==> config.mk <==
export PLATFORM = ihp-sg13g2
export DESIGN_NAME = regfile_wb_arbiter_flat
export DESIGN_NICKNAME = d
export VERILOG_FILES = /design/src/rtl/regfile_wb_arbiter_pkg.sv /design/src/rtl/regfile_wb_arbiter_if.sv /design/src/rtl/regfile_wb_arbiter_rr_pick2.sv /design/src/rtl/regfile_wb_arbiter.sv /design/src/flat_wrapper.sv
export SDC_FILE = /design/constraint.sdc
export NUM_CORES = 1
export LEC_CHECK = 0
export ABC_AREA = 1
export BUFFER_PORTS_ARGS = -buffer_cell sg13g2_buf_1
export CORE_ASPECT_RATIO = 1.4
export CORE_UTILIZATION = 55
export CTS_CLUSTER_SIZE = 5
export DETAILED_ROUTE_END_ITERATION = 7
export PLACE_DENSITY = 0.92
export SYNTH_ARGS = -nofsm -noshare
export SYNTH_HDL_FRONTEND = slang
export SYNTH_HIERARCHICAL = 1
export SYNTH_SLANG_ARGS = --single-unit
==> constraint.sdc <==
create_clock -name clk -period 3.3 [get_ports clk]
set_input_delay 0.66 -clock clk [delete_from_list [all_inputs] [get_ports clk]]
set_output_delay 0.66 -clock clk [all_outputs]
set_load 0.05 [all_outputs]
==> src/rtl/regfile_wb_arbiter_pkg.sv <==
// Shared definitions for the register-file write-back arbiter.
//   AW_DEF / DW_DEF : default register address and data widths
//   NREQ_MAX        : largest supported requester count
//   idx_t           : requester index, wide enough for NREQ_MAX
//   rr_next()       : (ptr + idx) mod nreq without a divider
package wb_pkg;

    localparam int unsigned AW_DEF   = 4;
    localparam int unsigned DW_DEF   = 32;
    localparam int unsigned NREQ_MAX = 8;
    localparam int unsigned IDXW     = $clog2(NREQ_MAX);

    typedef logic [IDXW-1:0] idx_t;

    // Callers guarantee ptr < nreq and idx <= nreq, so one conditional subtract
    // is enough to wrap.
    function automatic idx_t rr_next(idx_t ptr, int unsigned idx, int unsigned nreq);
        int unsigned s;
        s = 32'(ptr) + idx;
        if (s >= nreq) begin
            s = s - nreq;
        end
        return idx_t'(s);
    endfunction

endpackage

==> src/rtl/regfile_wb_arbiter_if.sv <==
// Bus between the FP result streams / register file and the write-back arbiter.
//   req_valid/req_wn/req_d : per-requester result (slice i at [i*AW +: AW], [i*DW +: DW])
//   req_ready              : combinational grant back to each requester
//   wb_hold                : suppresses all grants for the cycle
//   we1/wn1/d1, we2/wn2/d2 : registered register-file write ports
// Modport master = requester/register-file side, slave = arbiter.
interface regfile_wb_arbiter_if #(
    parameter int unsigned NREQ = 4,
    parameter int unsigned DW   = wb_pkg::DW_DEF,
    parameter int unsigned AW   = wb_pkg::AW_DEF
) ();

    logic [NREQ-1:0]    req_valid;
    logic [NREQ*AW-1:0] req_wn;
    logic [NREQ*DW-1:0] req_d;
    logic [NREQ-1:0]    req_ready;
    logic               wb_hold;
    logic               we1;
    logic [AW-1:0]      wn1;
    logic [DW-1:0]      d1;
    logic               we2;
    logic [AW-1:0]      wn2;
    logic [DW-1:0]      d2;

    modport master (
        output req_valid, req_wn, req_d, wb_hold,
        input  req_ready, we1, wn1, d1, we2, wn2, d2
    );

    modport slave (
        input  req_valid, req_wn, req_d, wb_hold,
        output req_ready, we1, wn1, d1, we2, wn2, d2
    );

endinterface

==> src/rtl/regfile_wb_arbiter_rr_pick2.sv <==
// Combinational two-winner round-robin selector.
//   valid : per-requester pending flag
//   wn    : per-requester destination register, slice i = [i*AW +: AW]
//   ptr   : first index to scan
//   a/has_a : first valid index in scan order
//   b/has_b : next valid index after a whose destination differs from a's
module rr_pick2
    import wb_pkg::*;
#(
    parameter int unsigned NREQ = 4,
    parameter int unsigned AW   = AW_DEF
) (
    input  logic [NREQ-1:0]    valid,
    input  logic [NREQ*AW-1:0] wn,
    input  idx_t               ptr,
    output idx_t               a,
    output idx_t               b,
    output logic               has_a,
    output logic               has_b
);

    idx_t          scan;
    logic          scan_v;
    logic [AW-1:0] scan_wn;
    logic [AW-1:0] wn_a;

    always_comb begin
        a       = '0;
        b       = '0;
        has_a   = 1'b0;
        has_b   = 1'b0;
        wn_a    = '0;
        scan    = '0;
        scan_v  = 1'b0;
        scan_wn = '0;
        for (int unsigned k = 0; k < NREQ; k++) begin
            scan    = rr_next(ptr, k, NREQ);
            scan_v  = 1'b0;
            scan_wn = '0;
            for (int unsigned j = 0; j < NREQ; j++) begin
                if (scan == idx_t'(j)) begin
                    scan_v  = valid[j];
                    scan_wn = wn[j*AW +: AW];
                end
            end
            if (scan_v) begin
                if (!has_a) begin
                    has_a = 1'b1;
                    a     = scan;
                    wn_a  = scan_wn;
                end else if (!has_b && (scan_wn != wn_a)) begin
                    // Same-destination requesters are skipped, not blocking
                    has_b = 1'b1;
                    b     = scan;
                end
            end
        end
    end

endmodule

==> src/rtl/regfile_wb_arbiter.sv <==
// Write-back arbiter: shares the register file's two write ports among NREQ
// functional-unit result streams. Up to two grants per cycle, round-robin,
// never two writes to the same register in one cycle. Write ports are
// registered (grant in cycle N, write strobe in cycle N+1).
// Ports:
//   clk  : rising-edge clock
//   nClr : asynchronous active-low reset
//   bus  : regfile_wb_arbiter_if.slave (requests, ready, wb_hold, write ports)
// Optional (macro WB_SCOREBOARD_EN):
//   iss_valid/iss_wn : issue marks a destination register busy
//   busy             : per-register pending-write flags, cleared on write-back
module regfile_wb_arbiter
    import wb_pkg::*;
#(
    parameter int unsigned NREQ = 4,
    parameter int unsigned DW   = DW_DEF,
    parameter int unsigned AW   = AW_DEF
) (
    input  logic                clk,
    input  logic                nClr,
    regfile_wb_arbiter_if.slave bus
`ifdef WB_SCOREBOARD_EN
    ,
    input  logic                iss_valid,
    input  logic [AW-1:0]       iss_wn,
    output logic [2**AW-1:0]    busy
`endif
);

    idx_t          pick_a, pick_b;
    logic          has_a, has_b;
    logic          grant_a, grant_b;
    logic [AW-1:0] wn_a, wn_b;
    logic [DW-1:0] d_a, d_b;
    logic [NREQ-1:0] ready;
    idx_t          last;

    logic          we1_q, we1_d, we2_q, we2_d;
    logic [AW-1:0] wn1_q, wn1_d, wn2_q, wn2_d;
    logic [DW-1:0] d1_q, d1_d, d2_q, d2_d;
    idx_t          rr_ptr_q, rr_ptr_d;

    rr_pick2 #(
        .NREQ (NREQ),
        .AW   (AW)
    ) u_pick (
        .valid (bus.req_valid),
        .wn    (bus.req_wn),
        .ptr   (rr_ptr_q),
        .a     (pick_a),
        .b     (pick_b),
        .has_a (has_a),
        .has_b (has_b)
    );

    assign grant_a = has_a & ~bus.wb_hold;
    assign grant_b = has_b & ~bus.wb_hold;

    // Route winners' address/data onto the two ports
    always_comb begin
        wn_a = '0;
        d_a  = '0;
        wn_b = '0;
        d_b  = '0;
        for (int unsigned i = 0; i < NREQ; i++) begin
            if (pick_a == idx_t'(i)) begin
                wn_a = bus.req_wn[i*AW +: AW];
                d_a  = bus.req_d[i*DW +: DW];
            end
            if (pick_b == idx_t'(i)) begin
                wn_b = bus.req_wn[i*AW +: AW];
                d_b  = bus.req_d[i*DW +: DW];
            end
        end
    end

    always_comb begin
        ready = '0;
        for (int unsigned i = 0; i < NREQ; i++) begin
            if ((grant_a && (pick_a == idx_t'(i))) || (grant_b && (pick_b == idx_t'(i)))) begin
                ready[i] = 1'b1;
            end
        end
    end

    assign bus.req_ready = ready;

    always_comb begin
        we1_d    = grant_a;
        wn1_d    = grant_a ? wn_a : wn1_q;
        d1_d     = grant_a ? d_a  : d1_q;
        we2_d    = grant_b;
        wn2_d    = grant_b ? wn_b : wn2_q;
        d2_d     = grant_b ? d_b  : d2_q;
        // b only exists alongside a, so grant_a covers every grant cycle
        last     = grant_b ? pick_b : pick_a;
        rr_ptr_d = rr_ptr_q;
        if (grant_a) begin
            rr_ptr_d = rr_next(last, 1, NREQ);
        end
    end

    always_ff @(posedge clk or negedge nClr) begin
        if (!nClr) begin
            we1_q    <= 1'b0;
            wn1_q    <= '0;
            d1_q     <= '0;
            we2_q    <= 1'b0;
            wn2_q    <= '0;
            d2_q     <= '0;
            rr_ptr_q <= '0;
        end else begin
            we1_q    <= we1_d;
            wn1_q    <= wn1_d;
            d1_q     <= d1_d;
            we2_q    <= we2_d;
            wn2_q    <= wn2_d;
            d2_q     <= d2_d;
            rr_ptr_q <= rr_ptr_d;
        end
    end

    assign bus.we1 = we1_q;
    assign bus.wn1 = wn1_q;
    assign bus.d1  = d1_q;
    assign bus.we2 = we2_q;
    assign bus.wn2 = wn2_q;
    assign bus.d2  = d2_q;

`ifdef WB_SCOREBOARD_EN
    logic [2**AW-1:0] busy_q, busy_d;

    // Clears come from the write strobes now on the ports; a same-cycle issue
    // to the same register is applied last so the set wins.
    always_comb begin
        busy_d = busy_q;
        if (we1_q) begin
            busy_d[wn1_q] = 1'b0;
        end
        if (we2_q) begin
            busy_d[wn2_q] = 1'b0;
        end
        if (iss_valid) begin
            busy_d[iss_wn] = 1'b1;
        end
    end

    always_ff @(posedge clk or negedge nClr) begin
        if (!nClr) begin
            busy_q <= '0;
        end else begin
            busy_q <= busy_d;
        end
    end

    assign busy = busy_q;
`endif

endmodule

==> src/flat_wrapper.sv <==
// flat-port wrapper written by rule: the top's interface ports become plain ports
module regfile_wb_arbiter_flat import wb_pkg::*;
#(
    parameter int unsigned NREQ = 4,
    parameter int unsigned DW   = DW_DEF,
    parameter int unsigned AW   = AW_DEF
)
  (clk, nClr, bus_req_valid, bus_req_wn, bus_req_d, bus_wb_hold, bus_req_ready, bus_we1, bus_wn1, bus_d1, bus_we2, bus_wn2, bus_d2);
  regfile_wb_arbiter_if #(.NREQ(NREQ), .DW(DW), .AW(AW)) bus_i ();
  input  logic clk;
  input  logic nClr;
  input wire logic [$bits(bus_i.req_valid)-1:0] bus_req_valid;
  input wire logic [$bits(bus_i.req_wn)-1:0] bus_req_wn;
  input wire logic [$bits(bus_i.req_d)-1:0] bus_req_d;
  input wire logic [$bits(bus_i.wb_hold)-1:0] bus_wb_hold;
  output wire logic [$bits(bus_i.req_ready)-1:0] bus_req_ready;
  output wire logic [$bits(bus_i.we1)-1:0] bus_we1;
  output wire logic [$bits(bus_i.wn1)-1:0] bus_wn1;
  output wire logic [$bits(bus_i.d1)-1:0] bus_d1;
  output wire logic [$bits(bus_i.we2)-1:0] bus_we2;
  output wire logic [$bits(bus_i.wn2)-1:0] bus_wn2;
  output wire logic [$bits(bus_i.d2)-1:0] bus_d2;
  assign bus_i.req_valid = bus_req_valid;
  assign bus_i.req_wn = bus_req_wn;
  assign bus_i.req_d = bus_req_d;
  assign bus_i.wb_hold = bus_wb_hold;
  assign bus_req_ready = bus_i.req_ready;
  assign bus_we1 = bus_i.we1;
  assign bus_wn1 = bus_i.wn1;
  assign bus_d1 = bus_i.d1;
  assign bus_we2 = bus_i.we2;
  assign bus_wn2 = bus_i.wn2;
  assign bus_d2 = bus_i.d2;
  regfile_wb_arbiter #(.NREQ(NREQ), .DW(DW), .AW(AW)) u_core (.clk(clk), .nClr(nClr), .bus(bus_i));
endmodule
==> results of run 1 <==
-- layout make-up --
class                   count  area (µm²)
multi-input cells         831        7261
fillers                  1128        6853
flip-flops and latches     77        3776
repair buffers            376        2908
clock buffers              17       749.3
inverters                  73       455.4
clock inverters             3       16.33
tie cells                   2       14.52
-- registers in the layout, summed over array words and instances (netlist names) --
register,cells
u_core/bus.d1,32
u_core/bus.we1,1
u_core/rr_ptr_q,3
u_core/bus.we2,1
u_core/bus.d2,32
u_core/bus.wn1,4
u_core/bus.wn2,4
-- synth_stat cells (all sizes together) --
library cell	instances	area (µm²)
nor4	1	10.89
nand4	5	54.43
a21o	2	25.40
nor2	233	1843
tielo	1	7.258
nor3	26	301.2
dfrbpq	77	3772
xor2	2	29.03
buf	69	1096
nand2	229	1782
nand3	190	1724
a21oi	38	393.7
or2	2	18.14
nand2b	6	59.88
inv	73	442.7
a221oi	2	29.03
xnor2	6	87.09
nor2b	45	415.5
o21ai	38	344.7
a22oi	6	65.09
-- final timing paths --
path | startpoint | to | slack, ns
setup reg to reg | u_core/rr_ptr_q[1] | u_core/bus.d2[3] | 0.33
hold reg to reg | u_core/bus.d1[11] | u_core/bus.d1[11] | 0.31
setup / recovery | u_core/rr_ptr_q[1] | bus_req_ready[0] | -0.04
max in group asynchronous | nClr | u_core/bus.d2[28] | 1.91
hold / removal | u_core/bus.d1[11] | u_core/bus.d1[11] | 0.31
min in group asynchronous | nClr | u_core/bus.d1[19] | 0.69
-- stage by stage --
step	setup TNS [ns]	hold WS [ns]
after detailed placement	-0.006972	0.2972
after global placement	0	0.2956
after global routing	-0.4129	0.3158
after floorplan	0	0.3173
after CTS	0	0.3076
final	-0.03873	0.3074
-- metal layers --
metal   track usage (%)  share of wire, %
Metal4            2.217                13
Metal2            38.21                46
Metal3            20.28                40
Metal5                0              0.22
-- cell families (layout without fill, tap and decap cells) --
family,Yosys count,count (layout),synth area share [%]
other,1,2,0.05806
flip-flops,77,77,30.17
AO/OA/AOI/OAI,86,86,6.863
buffers and inverters,142,469,12.31
XOR/XNOR,8,8,0.9289
AND/OR/NAND/NOR,737,737,49.67
-- worst max-delay path: cells and delay by family, from the launching register on --
family / cells / cell delay, ns
and+or+nand+nor: 10 / 1.00
buffers and inverters: 5 / 0.61
AOI/OAI and AO/OA: 3 / 0.40
DFF: 1 / 0.26
xor gates and xnor gates: 1 / 0.12
-- what timing repair did --
item / CTS / global route
resized for setup: 5 / 35
pin swaps: 1 / 22
setup buffers: 4 / 32
endpoints found under the setup margin: 4 / 5
gates cloned: 0 / 0
==> impl_metrics.toml, run 1 <==
[status]
status = "finished with violations"
violations = "max-fanout violations, negative setup slack"

[detailed_routing]
totalWireLength_um = 39480
ant_nets = 0
drt_iter0_drc = 852
drcViolationCount = 0
via_per_inst = 6.341
wl_metal2_um = 18350
first_pass_iters = 5
dr_wl_metal4_um = 5274
wl_per_cell_um = 28.63
metal3WireLength_um = 15770
dr_total_vias = 8744

[clocking]
clockRootBuffer = "buf_8"
cts_tree = "done"
cts_sinks = 77
cts-buffers-inserted = 17
hold_buffers = 0
htreeDepth = 4
clock_latency_ns = 0.30
clockBufferDepth = 2
clk_pin_slew_ns = 0.03

[placed_design]
io_buffers = 228
pre_cts_ws_ns = -0.006972
dp.cells = 1323
dpl.hpwl_um = 30550
dpl_cell_area_um2 = 13960
gp_congestion = 0.5549

[synth]
syn_area_um2 = 12500
syn_area_per_cell_um2 = 11.89
ys_warn_count = 5
ys_types = 33
yosys_register_bits = 77
synth_seq_area_share_pct = 30.17
syn_inst = 1051

[sta]
rsz0062_at_grt = "yes"
slew_headroom_pct = 81.42
fin_crit_ns = 3.339
finalHoldViolCount = 0
tightest_slew_ns = 0.4660
setup_viol = 1
drv_slew = 0
drv_fanout = 1
skew_ns = 0.01354
layout_setup_ws_ns = -0.03873
fmax_mhz = 299.5
period_share_pct = 101.2

[floorplanning]
coreArea_um2 = 22030
num_rows = 46
start_util_pct = 56.74
die_x_um = 162.4
die_h_um = 213.4
taps = 0
die_area_um2 = 34660
io_pins = 229

[global_routing]
grt.overflow.total = 0
first_global_vias = 7856
antenna_found_initial = 0
grt_max_degree = 17
grt_pass1_wl_um = 57070
grt_usage_pct = 14.62

[critical_path]
path_max_fanout = 7
critical_path_class = "flop to output pin"
cp-start-kind = "flop"
slowest_stage = "dfrbpq_2"
r2r_cells = 23
cp-end-kind = "output pin"
path_cells = "buf_1, nand3_1, nand2_2, nor3_2, buf_1, nor2_2, xnor2_1, nor2_1, nand2_2, a21oi_2, nand3_1, nand2_2, nand2b_2, a21oi_2, buf_1, nor3_2, inv_1, o21ai_1, buf_8"
critical_path.max_stage_delay_ns = 0.26
cp.arrival_ns = 2.68
crit_required_ns = 2.64

[finish]
fin_nets = 1529
stdcell_count = 1379
fin_area_um2 = 15180
area_delta_synth_final_pct = 21.44
drive_above_1_share_pct = 12.18
utilization_pct = 68.90
most-common-layout-cells = "buf_1 (354), nand3_1 (190), nand2_1 (185), nor2_1 (183), dfrbpq_1 (75)"
n_antenna_cell = 0
final_common_cell = "buf_1"

[run]
drv_cap = 0

[hold_path]
holdCritPathClass = "flop to flop"
worstHoldPathCells = 2
Power of run 1 is left out: the tool's default activity adds up to more than one toggle a clock period on the data nets, which glitch-free logic cannot reach.
==> run 2, diff against run 1 <==
--- a/config.mk
+++ b/config.mk
@@ -8,10 +8,11 @@
 export ABC_AREA = 1
 export BUFFER_PORTS_ARGS = -buffer_cell sg13g2_buf_1
 export CORE_ASPECT_RATIO = 1.4
-export CORE_UTILIZATION = 55
+export CORE_UTILIZATION = 59
 export CTS_CLUSTER_SIZE = 5
 export DETAILED_ROUTE_END_ITERATION = 7
-export PLACE_DENSITY = 0.92
+export PLACE_DENSITY = 0.95
+export SKIP_CTS_REPAIR_TIMING = 1
 export SYNTH_ARGS = -nofsm -noshare
 export SYNTH_HDL_FRONTEND = slang
 export SYNTH_HIERARCHICAL = 1
==> constraint.sdc (replaced) <==
create_clock -name clk -period 4.05 [get_ports clk]
set_input_delay 0.81 -clock clk [delete_from_list [all_inputs] [get_ports clk]]
set_output_delay 0.81 -clock clk [all_outputs]
set_load 0.05 [all_outputs]
==> impl_metrics.toml, run 2 (synthesis results as in run 1) <==
[finish]
multi_input_comb_area_um2 = 7187
drive_above_1_share_pct = 9.527
final_common_cell = "buf_1"
area_delta_synth_final_pct = 17.13
n_antenna_cell = 0
fillers = 1080
fin_area_um2 = 14640
regArea_um2 = 3772
fin_nets = 1483
most-common-layout-cells = "buf_1 (326), nand2_1 (196), nand3_1 (190), nor2_1 (190), dfrbpq_1 (77)"

[detailed_routing]
first_pass_iters = 5
dr_total_vias = 8449
ant_nets = 0
via_per_inst = 6.338
drt_iter0_drc = 886
wl_per_cell_um = 27.78
drcViolationCount = 0
totalWireLength_um = 37040

[critical_path]
r2r_cells = 26
slowest_stage = "dfrbpq_1"
rrSetupSlack_ns = 0.60
cp.arrival_ns = 2.99
path_max_fanout = 8
crit_path_frequent_cell = "nand2_2"
crit_required_ns = 3.24
path_cells = "buf_1, nor2_1, buf_1, nand2_1, nand3_1, nor2_2, inv_2, nor2_2, nand2_2, nand2_2, xnor2_1, nor2_1, nand2_2, nand2_2, inv_1, nand2b_2, a21oi_2, nor3_2, inv_1, o21ai_1, buf_8"
critical_path.max_stage_delay_ns = 0.27
reg2reg_from = "u_core/rr_ptr_q[0]"
cp-start-kind = "flop"
reg2reg_to = "u_core/bus.wn2[3]"
cp-end-kind = "output pin"
critical_path_class = "flop to output pin"

[sta]
fin_crit_ns = 3.803
fmax_mhz = 263.0
finalHoldViolCount = 0
rsz0062_at_grt = "no"
period_share_pct = 93.89
tightest_slew_ns = 0.4807
tns_ns = 0
setup_viol = 0
drv_fanout = 1
slew_headroom_pct = 80.83
skew_ns = 0.02241
drv_slew = 0

[clocking]
clockBufferDepth = 2
htreeDepth = 4
clk_pin_slew_ns = 0.03
cts_tree = "done"
clockRootBuffer = "buf_8"
cts-buffers-inserted = 17
cts_sinks = 77
clock_latency_ns = 0.31

[floorplanning]
die_h_um = 207.2
io_pins = 229
die_area_um2 = 32750
coreArea_um2 = 20820
start_util_pct = 60.04
num_rows = 45
die_x_um = 158.0
taps = 0

[status]
status = "finished with violations"
violations = "max-fanout violations"

[hold_path]
worstHoldPathCells = 2
whs_endpoint = "u_core/bus.wn2[1]"
holdCritPathClass = "flop to flop"
min-delay-start = "u_core/bus.wn2[1]"

[global_routing]
grt_pass1_wl_um = 54960
grt.overflow.total = 0
grt_usage_pct = 14.84
antenna_found_initial = 0
grt_max_degree = 17
first_global_vias = 7759

[placed_design]
dpl.hpwl_um = 29660
gp_congestion = 0.5615
io_buffers = 228
dpl_cell_area_um2 = 13870

[run]
drv_cap = 0
[run 2: cell count changes in the layout (fill, tap and decap cells not counted), moves of 3 or more]
| cell | before | now |
|---|---|---|
| nor2_1 | 183 | 190 |
| nand2_1 | 185 | 196 |
| nor2_2 | 50 | 43 |
| nand2_2 | 44 | 33 |
| buf_4 | 3 | 0 |
| buf_2 | 12 | 0 |
| buf_1 | 354 | 326 |
[run 2: stage by stage]
| step | setup slack (ns) | std cells | hold slack, ns | utilization (%) |
|---|---|---|---|---|
| global placement | 0.4233 | 1313 | 0.2938 | 66.63 |
| finish | 0.2474 | 1333 | 0.3075 | 70.33 |
| global route | 0.0006091 | 1333 | 0.3218 | 70.33 |
| CTS | 0.1765 | 1333 | 0.3078 | 70.31 |
| floorplan | 0.5636 | 1052 | 0.3173 | - |
| detailed placement | 0.3385 | 1313 | 0.2986 | 66.63 |
[run 2: worst max path at each step]
stage                        from               end  depth (start not counted)
6_report       u_core/rr_ptr_q[0]  bus_req_ready[0]                         21
5_1_grt        u_core/rr_ptr_q[0]  bus_req_ready[0]                         21
4_1_cts        u_core/rr_ptr_q[0]  bus_req_ready[1]                         22
3_5_place_dp     bus_req_valid[2]  bus_req_ready[1]                         22
3_3_place_gp     bus_req_valid[2]  bus_req_ready[1]                         22
2_1_floorplan    bus_req_valid[2]  bus_req_ready[0]                         17
[run 2: final cells by class]
type | instances | share of cell area, %
Inverter | 73 | 3.024
Timing Repair Buffer | 330 | 16.80
Sequential cell | 77 | 25.76
Tie cell | 2 | 0.09913
Clock buffer | 17 | 5.118
Clock inverter | 3 | 0.1115
Multi-Input combinational cell | 831 | 49.08
[run 2: routing by layer]
layer / vias to the layer above / GRT usage [%] / routed length (µm)
Metal5: - / 0 / 45
Metal3: 634 / 20.39 / 14880
Metal4: 9 / 1.729 / 4238
Metal1: 3992 / - / -
Metal2: 3814 / 39.30 / 17870
[run 2: worst max-delay path: cells and delay by family (launching register included)]
kind | cells | cell delay (ns)
buf+inv | 6 | 0.77
simple gates | 12 | 1.28
compound gates | 2 | 0.30
xor+xnor | 1 | 0.07
flops | 1 | 0.27
Power of run 2 is left out for the same reason.
==> run 3, diff against run 2 <==
--- a/config.mk
+++ b/config.mk
@@ -15,5 +15,4 @@
 export SKIP_CTS_REPAIR_TIMING = 1
 export SYNTH_ARGS = -nofsm -noshare
 export SYNTH_HDL_FRONTEND = slang
-export SYNTH_HIERARCHICAL = 1
 export SYNTH_SLANG_ARGS = --single-unit
==> constraint.sdc (replaced) <==
create_clock -name clk -period 4.05 [get_ports clk]
set_input_delay 0.2025 -clock clk [delete_from_list [all_inputs] [get_ports clk]]
set_output_delay 0.2025 -clock clk [all_outputs]
set_load 0.05 [all_outputs]
==> impl_metrics.toml, run 3 <==
[detailed_routing]
via_per_inst = 6.614
ant_nets = 0
totalWireLength_um = 34910
drcViolationCount = 0
dr_total_vias = 8162
drt_iter0_drc = 853
first_pass_iters = 5
wl_per_cell_um = 28.29

[sta]
fmax_mhz = 319.3
fin_crit_ns = 3.132
skew_ns = 0.005576
drv_slew = 0
slew_headroom_pct = 86.45
drv_fanout = 1
rsz0062_at_grt = "no"
tightest_slew_ns = 0.3397
tns_ns = 0
period_share_pct = 77.33
finalHoldViolCount = 0
setup_viol = 0

[clocking]
cts_sinks = 76
cts-buffers-inserted = 17
clockRootBuffer = "buf_8"
cts_tree = "done"
htreeDepth = 4
clock_latency_ns = 0.30
clk_pin_slew_ns = 0.03
clockBufferDepth = 2

[finish]
multi_input_comb_area_um2 = 6965
regArea_um2 = 3723
drive_above_1_share_pct = 11.91
area_delta_synth_final_pct = 17.13
final_common_cell = "buf_1"
fin_nets = 1383
most-common-layout-cells = "buf_1 (327), nand3_1 (171), nand2_1 (127), dfrbpq_1 (76), nor2_1 (69)"
n_antenna_cell = 0
fillers = 968

[global_routing]
grt_usage_pct = 14.39
first_global_vias = 7486
grt_max_degree = 17
grt_pass1_wl_um = 52870
grt.overflow.total = 0
antenna_found_initial = 0

[critical_path]
crit_path_frequent_cell = "nand2_1"
cp-start-kind = "flop"
critical_path_class = "flop to output pin"
r2r_cells = 25
slowest_stage = "buf_1"
crit_required_ns = 3.85
critical_path.max_stage_delay_ns = 0.24
cp-end-kind = "output pin"
path_max_fanout = 8
path_cells = "buf_1, inv_8, nor2_1, nand2_1, nand3_1, buf_1, nand2_2, xnor2_1, nand2_1, nor2_2, nor2_2, nor2b_1, nand2_1, nand2_1, nand2_1, a21oi_1, buf_1, nand3_1, o21ai_1, buf_1"
cp.arrival_ns = 2.93

[synth]
syn_area_um2 = 12170
yosysTopAreaCellShare_pct = 30.60
ys_types = 29
yosys.area.top_type = "dfrbpq_1"
synth_flop_cell = "dfrbpq_1"
ys_warn_count = 1
syn_nets = 1113
syn_area_per_cell_um2 = 12.65
yosys_register_bits = 76
synth_seq_area_share_pct = 30.60
synth.area.top_cells = "dfrbpq_1 (31%), nand3_1 (13%), nand2_1 (7.6%)"
syn_inst = 962
synth.top_cells.by_count = "nand3_1 (171), nand2_1 (127), dfrbpq_1 (76)"
yosysMostFrequentCell = "nand3_1"

[floorplanning]
die_h_um = 204.9
coreArea_um2 = 20120
io_pins = 229
die_area_um2 = 32050
die_x_um = 156.4
num_rows = 44
start_util_pct = 60.50
taps = 0

[hold_path]
holdCritPathClass = "input port to asynchronous set/reset pin"

[status]
status = "finished with violations"
violations = "max-fanout violations"

[placed_design]
io_buffers = 228
gp_congestion = 0.5576
dpl.hpwl_um = 28620

[run]
drv_cap = 0
==> run 3: layout make-up <==
| type | instances | share of cell area (%) |
|---|---|---|
| Multi-Input combinational cell | 739 | 48.86 |
| Sequential cell | 76 | 26.12 |
| Timing Repair Buffer | 327 | 16.65 |
| Clock buffer | 17 | 5.256 |
| Inverter | 71 | 2.966 |
| Clock inverter | 4 | 0.1527 |
==> run 3: cells by family (layout without fill, tap and decap cells) <==
kind of cell,after synthesis,in the layout,synth area share (%)
AOI/OAI and AO/OA,159,159,14.33
and+or+nand+nor,575,575,42.30
buffers and inverters,147,419,12.18
DFF,76,76,30.60
xor gates and xnor gates,5,5,0.5964
==> run 3: metal layers <==
metal / wire [µm] / track usage, % / vias up / share of wire [%]
Metal3: 13810 / 19.54 / 682 / 40
Metal4: 4496 / 2.283 / 20 / 13
Metal2: 16520 / 37.80 / 3625 / 47
Metal1: - / - / 3835 / -
Metal5: 91 / 0 / - / 0.26
==> run 3: metrics by stage <==
step	area, µm²	util, %	cells	hold slack, ns	setup WS [ns]
6_report	14260	70.86	1234	0.1459	0.9182
5_1_grt	14260	70.86	1234	0.1281	0.6601
4_1_cts	14260	70.86	1234	0.1100	0.9720
3_5_place_dp	13480	67.03	1213	0.2876	1.102
3_3_place_gp	13480	67.03	1213	0.2842	1.210
2_1_floorplan	12170	-	962	0.2995	1.911
==> run 3: path summary, 6_finish.rpt <==
path                                         start           endpoint  slack (ns)
worst max-delay path            u_core.rr_ptr_q[1]   bus_req_ready[3]        0.92
worst min-delay path                          nClr   u_core.bus.d1[8]        0.15
worst max register to register  u_core.rr_ptr_q[1]   u_core.bus.d2[6]        0.99
worst min register to register   u_core.bus.d1[25]  u_core.bus.d1[25]        0.30
max in group asynchronous                     nClr  u_core.bus.d2[18]        2.92
min in group clk                     bus_req_d[89]  u_core.bus.d1[25]        0.15
==> run 3: worst max-delay path: cells and delay by family (launching register included) <==
kind	cells	cell delay [ns]
and+or+nand+nor	12	1.10
buffers and inverters	5	0.93
AOI/OAI and AO/OA	2	0.26
DFF	1	0.22
xor gates and xnor gates	1	0.11
Power of run 3 is left out for the same reason.
